[config.mk]
export PLATFORM = ihp-sg13g2
export DESIGN_NAME = mem_wb_pipe
export DESIGN_NICKNAME = d
export VERILOG_FILES = /design/src/rtl/mem_wb_pipe.sv
export SDC_FILE = /design/constraint.sdc
export NUM_CORES = 1
export LEC_CHECK = 0
export CAP_MARGIN = 30
export CORE_ASPECT_RATIO = 0.9
export CORE_MARGIN = 18
export CORE_UTILIZATION = 40
export CTS_CLUSTER_DIAMETER = 30
export DETAILED_ROUTE_END_ITERATION = 10
export DONT_BUFFER_PORTS = 1
export PLACE_DENSITY = 0.59
export SLEW_MARGIN = 25
export SYNTH_ARGS = -nofsm -noshare
export SYNTH_HDL_FRONTEND = slang
export SYNTH_SLANG_ARGS = --single-unit
[constraint.sdc]
create_clock -name clk -period 2.4 [get_ports clk]
set_clock_uncertainty 0.15 [all_clocks]
set_input_delay 0.72 -clock clk [delete_from_list [all_inputs] [get_ports clk]]
set_output_delay 0.72 -clock clk [all_outputs]
set_load 0.01 [all_outputs]
[src/rtl/mem_wb_pipe.sv]
// mem_wb_pipe -- parameterised MEM/WB pipeline register.
//
// Holds one instruction slot between the MEM stage and the register-file
// write port. It supports stall (hold) and flush (bubble). The write-back
// data mux and the final register-file write enable are registered here, so
// the forwarding unit and the register file read plain flop outputs. No input
// reaches an output combinationally.
//
// Optional feature: define MEM_WB_PERF_CNT_EN to add the retire_cnt and
// bubble_cnt performance counters.
//
// Ports:
//   clk, rst_n        clock; asynchronous active-low reset clears all outputs
//   stall             hold every register this edge
//   flush             load a bubble this edge (wins over stall)
//   in_valid          MEM stage holds a real instruction
//   control_wb_in     WB control bundle (RegWrite / MemtoReg plus pass-through bits)
//   Read_data_in      data memory read data
//   ALU_result_in     ALU result
//   Write_reg_in      destination register index
//   wb_valid          slot holds a real instruction
//   mem_control_wb, Read_data, mem_ALU_result, mem_Write_reg  registered copies
//   wb_write_data     registered MemtoReg ? read data : ALU result
//   wb_reg_write      registered RegWrite qualified by valid and a nonzero destination
//   retire_cnt        (optional) count of loaded register-file writes
//   bubble_cnt        (optional) count of bubbles inserted by flush or by an invalid load
module mem_wb_pipe #(
  parameter int DATA_W       = 32,
  parameter int REG_W        = 5,
  parameter int CTRL_W       = 2,
  parameter int REGWRITE_BIT = 0,
  parameter int MEMTOREG_BIT = 1,
  parameter int CNT_W        = 32
) (
  input  logic              clk,
  input  logic              rst_n,
  input  logic              stall,
  input  logic              flush,
  input  logic              in_valid,
  input  logic [CTRL_W-1:0] control_wb_in,
  input  logic [DATA_W-1:0] Read_data_in,
  input  logic [DATA_W-1:0] ALU_result_in,
  input  logic [REG_W-1:0]  Write_reg_in,
`ifdef MEM_WB_PERF_CNT_EN
  output logic [CNT_W-1:0]  retire_cnt,
  output logic [CNT_W-1:0]  bubble_cnt,
`endif
  output logic              wb_valid,
  output logic [CTRL_W-1:0] mem_control_wb,
  output logic [DATA_W-1:0] Read_data,
  output logic [DATA_W-1:0] mem_ALU_result,
  output logic [REG_W-1:0]  mem_Write_reg,
  output logic [DATA_W-1:0] wb_write_data,
  output logic              wb_reg_write
);

  typedef struct packed {
    logic [CTRL_W-1:0] ctrl;
    logic [DATA_W-1:0] rd;
    logic [DATA_W-1:0] alu;
    logic [REG_W-1:0]  wr;
    logic [DATA_W-1:0] wd;
    logic              rw;
  } wb_slot_t;

  wb_slot_t slot_d, slot_q;
  logic     vld_q;

  // The slot to load on a normal edge. A dead slot (in_valid = 0) is all
  // zeros, which keeps its control bits from ever causing a write.
  always_comb begin
    slot_d = '0;
    if (in_valid) begin
      slot_d.ctrl = control_wb_in;
      slot_d.rd   = Read_data_in;
      slot_d.alu  = ALU_result_in;
      slot_d.wr   = Write_reg_in;
      slot_d.wd   = control_wb_in[MEMTOREG_BIT] ? Read_data_in : ALU_result_in;
      // A write to r0 is dropped here, but mem_Write_reg still shows 0.
      slot_d.rw   = control_wb_in[REGWRITE_BIT] & (Write_reg_in != '0);
    end
  end

  always_ff @(posedge clk or negedge rst_n) begin
    if (!rst_n) begin
      slot_q <= '0;
      vld_q  <= 1'b0;
    end else if (flush) begin
      slot_q <= '0;
      vld_q  <= 1'b0;
    end else if (!stall) begin
      slot_q <= slot_d;
      vld_q  <= in_valid;
    end
  end

  assign wb_valid       = vld_q;
  assign mem_control_wb = slot_q.ctrl;
  assign Read_data      = slot_q.rd;
  assign mem_ALU_result = slot_q.alu;
  assign mem_Write_reg  = slot_q.wr;
  assign wb_write_data  = slot_q.wd;
  assign wb_reg_write   = slot_q.rw;

`ifdef MEM_WB_PERF_CNT_EN
  logic retire_inc, bubble_inc;
  assign retire_inc = !flush && !stall && slot_d.rw;
  assign bubble_inc = flush || (!stall && !in_valid);

  // Both counters wrap naturally at 2^CNT_W.
  always_ff @(posedge clk or negedge rst_n) begin
    if (!rst_n) begin
      retire_cnt <= '0;
      bubble_cnt <= '0;
    end else begin
      if (retire_inc) retire_cnt <= retire_cnt + 1'b1;
      if (bubble_inc) bubble_cnt <= bubble_cnt + 1'b1;
    end
  end
`endif

endmodule

==> metrics.txt, run 1 <==
final antenna diode count=0; violated checks=max-fanout violations; synth-to-layout area growth=8.32%; Worst-Skew Late Latency=between 0.2 and 0.3 ns; register bit total from synthesis=~110; Seq/Total Area, Yosys=62.2%; Synth Warn #=1; I/O Buffers=0; Worst Path Arrival=1.47 ns; Synth Instances=485; total of max-cap violations=0; Sw Pwr=0.620 mW; post-synthesis net count=between 500 and 600; power share of the sequential group=between 60% and 70%; power share of the clock group=a little under two fifths; internal power=3.50 mW; Crit path required time=2.41 ns; postcts setup bufs=0; P per Cell Area=approximately 460 nW/um^2; Clock transition at path regs=around 0.03 ns; pre-CTS WS=0.625 ns; DRC=0; critical path class=in -> reg; grt ovf=0; Fmax=0.683 GHz; PostCTS Resize Cnt=0; clock buffer depth=2; Max Slew Vio Count=0; IO Pins=approximately 180; CTS Hold Bufs=0; Filler Cell Count=1188; Cell Area, Synth=~8300 sq um; CTS buffer count=17; Metal3 routed WL=8270 um; Avg WL per Cell=between 30 and 40 um; RD Place Congestion=approximately 0.54; Die Width=188 um; CP Capture Type=flop; Mean Syn Cell Area=around 17 sq um; clock sinks=105; status=complete, but fails checks; P_leak=roughly 740 nW; Final period util=between 60% and 70%; wire length on Metal4=225 um; # nets final=589; TritonRoute pass-1 iters=4; post-route ant nets=0; global router's overall resource usage=under 10%; initial antenna violation count=0; clock root cell=buf_8; Max VDD drop=5.39 mV; Initial Util=41.3%; minimum clock period=around 1.5 ns; Slew @ Worst Pin=0.205 ns; Setup WS post-layout=0.936 ns; largest net degree at the start of global routing=106; CTS tree=built; Net Sw Frac=15.1%; H-tree Lvls=4; Cell Rows=35; Metal2 Routed Length=between 9000 and 10000 um; Die Area=roughly 32000 sq um; TAP cells=0; setup_tns=0 ns; Worst setup SP type=input pin; global-route wire length before repair=26100 um; CP max FO=8; Core ar.=20000 sq um; number of global-route vias before repair=3331; Routed WL=17600 um; Yosys top cell area share=62.2%; Die H=172 um; RSZ-0062 raised after global routing=no; Iteration-0 DRC Markers=169; share of cells above drive strength 1=3.86%; Hold Slack=0.165 ns; Setup-failing EPs final=0; dominant cells by area after synthesis=dfrbpq_1 (62%), o21ai_1 (11%), nand2_1 (9.2%), inv_1 (4.5%), a21oi_1 (3.5%); max-fanout violation count=1; DR vias=about 3.3k; Netlist cell types=17; Hold WC Path Type=reg -> reg; worst relative slew slack=between 90% and 100%; Final Hold Violating Endpoints=0; hpwl dp=13500 um; Logic pwr share=~2.6%; Synth area leader=dfrbpq_1; Via density=6.31
## worst max-delay path, stage by stage
cell     delay, ns
nor2b_1       0.10
buf_1         0.14
buf_1         0.17
buf_1         0.19
nand2_1       0.10
o21ai_1       0.05
## area by class of cell
class	count	area, sq um	share of cell area (%)
inverters	70	383	4.27
flip-flops and latches	105	5140	57.4
clock buffers	17	749	8.37
repair buffers	39	283	3.16
clock inverters	7	38.1	0.425
multi-input cells	280	2360	26.3
## kinds of logic (layout without fill, tap and decap cells)
kind of cell	count (synthesis)	after routing	synth area share, %
flip-flops	105	105	62.2
AND/OR/NAND/NOR	144	144	13.6
buffers and inverters	100	133	9.26
AO/OA/AOI/OAI	136	136	15.0
## metal layers
| metal | GRT usage (%) | part of all wire, % |
|---|---|---|
| Metal2 | 17.7 | 52 |
| Metal4 | 0 | 1.3 |
| Metal3 | 12.3 | 47 |
| Metal5 | 0 | 0 |
## final timing paths
| check | from | to | slack, ns | depth (start not counted) |
|---|---|---|---|---|
| hold / removal | Read_data[18] | Read_data[18] | 0.17 | 2 |
| hold reg to reg | Read_data[18] | Read_data[18] | 0.17 | 2 |
| min in group asynchronous | rst_n | wb_write_data[28] | 0.38 | 0 |
| setup / recovery | stall | Read_data[0] | 0.94 | 6 |
| setup reg to reg | mem_ALU_result[9] | mem_ALU_result[9] | 1.76 | 2 |
| max in group asynchronous | rst_n | mem_ALU_result[12] | 1.65 | 0 |
## through the flow
stage          total power, mW  area [sq um]  utilization (%)  cells
3_5_place_dp              2.63          8170             40.8    494
4_1_cts                   4.15          8960             44.8    518
5_1_grt                   4.23          8960             44.8    518
2_1_floorplan             2.60          8270                -    485
3_3_place_gp              2.63          8170             40.8    494
6_report                  4.12          8960             44.8    518
## cell usage in the layout, fill, tap and decap left out
master / instances
a21o_1: 1
and2_1: 32
a21oi_1: 32
buf_1: 39
nor2_2: 1
buf_16: 16
nor2b_1: 3
dfrbpq_1: 105
nand3_1: 1
inv_2: 1
inv_1: 76
buf_8: 1
nand2_2: 1
nand2_1: 105
nor4_1: 1
o21ai_1: 103
## power by group through the flow
| stage | combinational (mW) | sequential [mW] | clock (mW) |
|---|---|---|---|
| finish | 0.109 | 2.50 | 1.51 |
| global route | 0.125 | 2.50 | 1.60 |
| CTS | 0.109 | 2.50 | 1.54 |
| detailed placement | 0.109 | 2.52 | 0 |
| global placement | 0.106 | 2.52 | 0 |
| floorplan | 0.100 | 2.50 | 0 |
## cell usage after synthesis
library cell	instances
dfrbpq_1	105
nand2_1	105
o21ai_1	103
inv_1	69
a21oi_1	32
and2_1	32
buf_2	17
buf_8	6
buf_4	5
nor2b_1	3
buf_1	2
a21o_1	1
inv_2	1
nand2_2	1
nand3_1	1
nor2_2	1
nor4_1	1
Power figures use the tool's default switching activity.
==> run 2, diff against run 1 <==
clock period = 1.4 ns   (was 2.4 ns; I/O delays follow)
==> metrics.txt, run 2 (synthesized netlist as in run 1, its figures left out) <==
IO Pins=181 (unchanged); reg2reg end=mem_ALU_result[18]; total power=7.10 mW (+72%); Via density=6.21 (-1.6%); PostCTS Resize Cnt=0 (unchanged); number of global-route vias before repair=3324 (-0.21%); Area after DPL=8430 sq um (+3.2%); Hold Slack=0.0774 ns (-0.0880 ns); Worst-Skew Late Latency=0.30 ns (about the same); Hold WC Path Type=in -> async; postcts setup bufs=0 (unchanged); setup_tns=0 ns (unchanged); Non-Filler Cell Area, Final=9220 sq um (+3.0%); grt ovf=0 (unchanged); worst relative slew slack=93.1% (+1.3 points); Die H=172 um (unchanged); Setup crit start=Read_data[12]; H-tree Lvls=4 (unchanged); total of max-cap violations=0 (unchanged); P per Cell Area=770 nW/um^2 (+67%); clock sinks=105 (unchanged); Initial Util=41.3% (unchanged); largest net degree at the start of global routing=106 (unchanged); Avg WL per Cell=33.5 um (-1.1%); Max Slew Vio Count=0 (unchanged); Filler Cell Count=1162 (-2.2%); global router's overall resource usage=7.42% (+0.079 points); # nets final=599 (+1.7%); status=complete, but fails checks; Slew @ Worst Pin=0.172 ns (-0.0327 ns); Routed WL=17700 um (+0.78%); post-route ant nets=0 (unchanged); RSZ-0062 raised after global routing=no; Setup-failing EPs final=0 (unchanged); Crit path required time=0.83 ns (-1.58 ns); DP Cell Count=504 (+2.0%); clock buffer depth=2 (unchanged); Metal2 Routed Length=9260 um (+2.1%); max-fanout violation count=1 (unchanged); final antenna diode count=0 (unchanged); CTS buffer count=17 (unchanged); pre-CTS WS=0.0619 ns (-0.564 ns); Core ar.=20000 sq um (unchanged); minimum clock period=1.10 ns; post-route insts no fill=528 (+1.9%); Cell Rows=35 (unchanged); Reg2Reg Depth=2 (unchanged); P_leak=731 nW (-0.78%); initial antenna violation count=0 (unchanged); DRC=0 (unchanged); clock root cell=buf_8; Metal3 routed WL=8240 um (-0.34%); Worst Path Arrival=0.53 ns (-0.94 ns); share of cells above drive strength 1=7.95% (+4.1 points); Max VDD drop=8.60 mV (+60%); Iteration-0 DRC Markers=116 (-31%); synth-to-layout area growth=11.5%; CTS tree=built; CP max FO=2 (-6); Worst R2R Setup Slack=0.75 ns (-1.01 ns); CP Capture Type=primary output; Clock transition at path regs=0.03 ns (about the same); critical path class=reg -> out; violated checks=max-fanout violations; most frequent cells in the layout=dfrbpq_1 (105), nand2_1 (105), o21ai_1 (103), inv_1 (76); Worst setup SP type=flop; TAP cells=0 (unchanged); TritonRoute pass-1 iters=7 (+3); Final period util=78.6%; I/O Buffers=0 (unchanged); Setup WS post-layout=0.300 ns (-0.636 ns); wire length on Metal4=202 um (-10%); Fmax=between 0.9 and 1 GHz; Die Area=32300 sq um (unchanged); hpwl dp=13600 um (+1.4%); Post-Route Utilization=46.1% (+1.3 points); global-route wire length before repair=26300 um (+0.66%); CTS Hold Bufs=0 (unchanged); Final Hold Violating Endpoints=0 (unchanged); Die Width=188 um (unchanged); DR vias=3278 (+0.31%); R2R Path Start=mem_ALU_result[18]; RD Place Congestion=0.536 (-1.3%)
## run 2: worst max-delay path by stage
stage / endpoint / slack, ns / cells past startpoint
finish: Read_data[12] / 0.30 / 0
global route: mem_ALU_result[6] / 0.23 / 0
CTS: Read_data[12] / 0.27 / 0
detailed placement: mem_Write_reg[3] / 0.06 / 6
global placement: mem_ALU_result[3] / 0.09 / 5
floorplan: Read_data[0] / 0.27 / 6
## run 2: per-layer routing
layer / up-vias / part of all wire [%] / GRT usage [%]
Metal1: 1698 / - / -
Metal2: 1543 / 52 / 18.1
Metal3: 37 / 47 / 12.3
Metal4: 0 / 1.1 / 0
Metal5: - / 0 / 0
## run 2: power by group
part / total, mW / internal [mW] / switching (mW)
sequential: 4.28 / 4.20 / 0.0801
combinational: 0.221 / 0.0999 / 0.121
clock: 2.60 / 1.73 / 0.874
total: 7.10 / 6.03 / 1.07
## run 2: final cells by class
class,count,area [sq um],share of cell area (%)
Inverter,70,383,4.15
Timing Repair Buffer,49,548,5.94
Clock buffer,17,749,8.13
Clock inverter,7,38.1,0.413
Multi-Input combinational cell,280,2360,25.6
Sequential cell,105,5140,55.8
==> run 3, diff against run 2 <==
PLACE_DENSITY = 0.61   (was 0.59)
clock period = 0.9 ns   (was 1.4 ns; I/O delays follow)
==> metrics.txt, run 3 (synthesized netlist as in run 1, its figures left out) <==
status=complete, but fails checks; violated checks=negative hold slack, max-fanout violations, negative setup slack; CP Capture Type=primary output; # nets final=696 (+16%); Initial Util=41.3% (unchanged); power share of the sequential group=58.5% (-1.8 points); Die Width=188 um (unchanged); Metal2 Routed Length=11100 um (+19%); P_leak=658 nW (-10%); grt ovf=0 (unchanged); Die Area=32300 sq um (unchanged); worst relative slew slack=92.8% (-0.30 points); DP Cell Count=513 (+1.8%); TritonRoute pass-1 iters=4 (-3); initial antenna violation count=0 (unchanged); Setup-failing EPs final=105 (+105); CTS tree=built; CTS buffer count=17 (unchanged); critical path class=reg -> out; clock buffer depth=2 (unchanged); max-fanout violation count=1 (unchanged); RSZ-0062 raised after global routing=yes; total of max-cap violations=0 (unchanged); P per Cell Area=1030 nW/um^2 (+34%); Avg WL per Cell=32.6 um (-2.7%); Hold WC Path Type=in -> async; I/O Buffers=0 (unchanged); Worst-Skew Late Latency=0.30 ns (about the same); Slew @ Worst Pin=0.179 ns (+0.00744 ns); Sw Pwr=1.80 mW (+68%); wire length on Metal4=533 um (+160%); Metal3 routed WL=8790 um (+6.7%); Setup WS post-layout=-0.0430 ns (-0.343 ns); DR vias=3825 (+17%); Worst setup SP type=flop; synth-to-layout area growth=34.4%; power share of the clock group=35.7% (-0.9 points); Filler Cell Count=1040 (-10%); clock root cell=buf_8; internal power=9.68 mW (+61%); most frequent cells in the layout=dfrbpq_2 (105), nand2_1 (105), o21ai_1 (103), dlygate4sd3_1 (84), inv_1 (76); DRC=0 (unchanged); Hold Slack=-0.0770 ns (-0.154 ns); Max VDD drop=20.9 mV (+140%); final antenna diode count=0 (unchanged); Die H=172 um (unchanged); Core ar.=20000 sq um (unchanged); Sequential Area=5330 sq um (+3.7%); Logic pwr share=5.8% (+2.7 points); number of global-route vias before repair=3815 (+15%); Iteration-0 DRC Markers=225 (+94%); Final Hold Violating Endpoints=85 (+85); CP max FO=2 (unchanged); Via density=6.12 (-1.4%); IO Pins=181 (unchanged); Post-Route Utilization=55.6% (+9.5 points); hpwl dp=14100 um (+3.2%); TAP cells=0 (unchanged); global-route wire length before repair=30100 um (+15%); Max Slew Vio Count=0 (unchanged); Routed WL=20400 um (+15%); Worst Path Arrival=0.52 ns (about the same); RD Place Congestion=0.548 (+2.2%); largest net degree at the start of global routing=106 (unchanged); post-route ant nets=0 (unchanged); Clock transition at path regs=0.03 ns (about the same); minimum clock period=0.943 ns; H-tree Lvls=4 (unchanged); post-route insts no fill=625 (+18%); Cell Rows=35 (unchanged); Non-Filler Cell Area, Final=11100 sq um (+21%); Fmax=between 1 and 1.5 GHz; global router's overall resource usage=8.42% (+1.0 points); share of cells above drive strength 1=26.9% (+19 points); Net Sw Frac=15.7% (+0.54 points); clock sinks=105 (unchanged); Multi-input gate area=2360 sq um (unchanged); Crit path required time=0.48 ns (-0.35 ns); Area after DPL=8710 sq um (+3.3%); Final period util=105%
-- run 3: cell count changes in the layout (fill, tap and decap cells not counted) --
cell / before / now
buf_2: 9 / 10
dlygate4sd2_1: 0 / 1
dfrbpq_2: 0 / 105
buf_4: 4 / 15
buf_1: 27 / 18
dlygate4sd3_1: 0 / 84
dfrbpq_1: 105 / 0
buf_8: 10 / 19
-- run 3: routing by layer --
metal	vias to the layer above	GRT usage (%)	part of all wire (%)
Metal5	-	0	0.039
Metal4	4	0.129	2.6
Metal3	108	12.9	43
Metal2	1824	22.0	54
Metal1	1889	-	-
-- run 3: layout make-up --
type                    count  area share [%]
flip-flops and latches    105            48.0
multi-input cells         280            21.2
inverters                  70            3.44
clock inverters             7           0.343
repair buffers            146            20.2
clock buffers              17            6.74
-- run 3: through the flow --
step	setup TNS, ns	worst slack [ns]	total power, mW
2_1_floorplan	-6.00	-0.0791	6.94
3_3_place_gp	-17.90	-0.207	7.10
3_5_place_dp	-20.84	-0.375	7.12
4_1_cts	-4.16	-0.0578	11.5
5_1_grt	-7.70	-0.112	11.8
6_report	-2.66	-0.0430	11.5
-- run 3: worst paths after layout --
path,slack (ns),from,cells after the start,to
setup reg to reg,0.28,mem_ALU_result[16],2,mem_ALU_result[16]
hold / removal,-0.08,rst_n,0,wb_write_data[21]
hold reg to reg,0.15,mem_Write_reg[3],2,mem_Write_reg[3]
max in group asynchronous,0.58,rst_n,0,wb_write_data[5]
min in group clk,0.01,control_wb_in[1],3,wb_write_data[15]
setup / recovery,-0.04,Read_data[24],0,Read_data[24]
-- run 3: power by group through the flow --
stage / registers, mW / clock network, mW / logic (mW)
after floorplan: 6.67 / 0 / 0.270
after global placement: 6.72 / 0 / 0.384
after detailed placement: 6.72 / 0 / 0.396
after CTS: 6.73 / 4.13 / 0.613
after global routing: 6.73 / 4.36 / 0.719
final: 6.72 / 4.10 / 0.664
-- run 3: what timing repair did --
item                                    4_1_cts  5_1_grt
endpoints found under the hold margin       130       45
endpoints found under the setup margin      113      113
gates resized for setup                     106        1
pin swaps                                     0        1
setup buffers                                 0        3
hold buffers                                 72       13
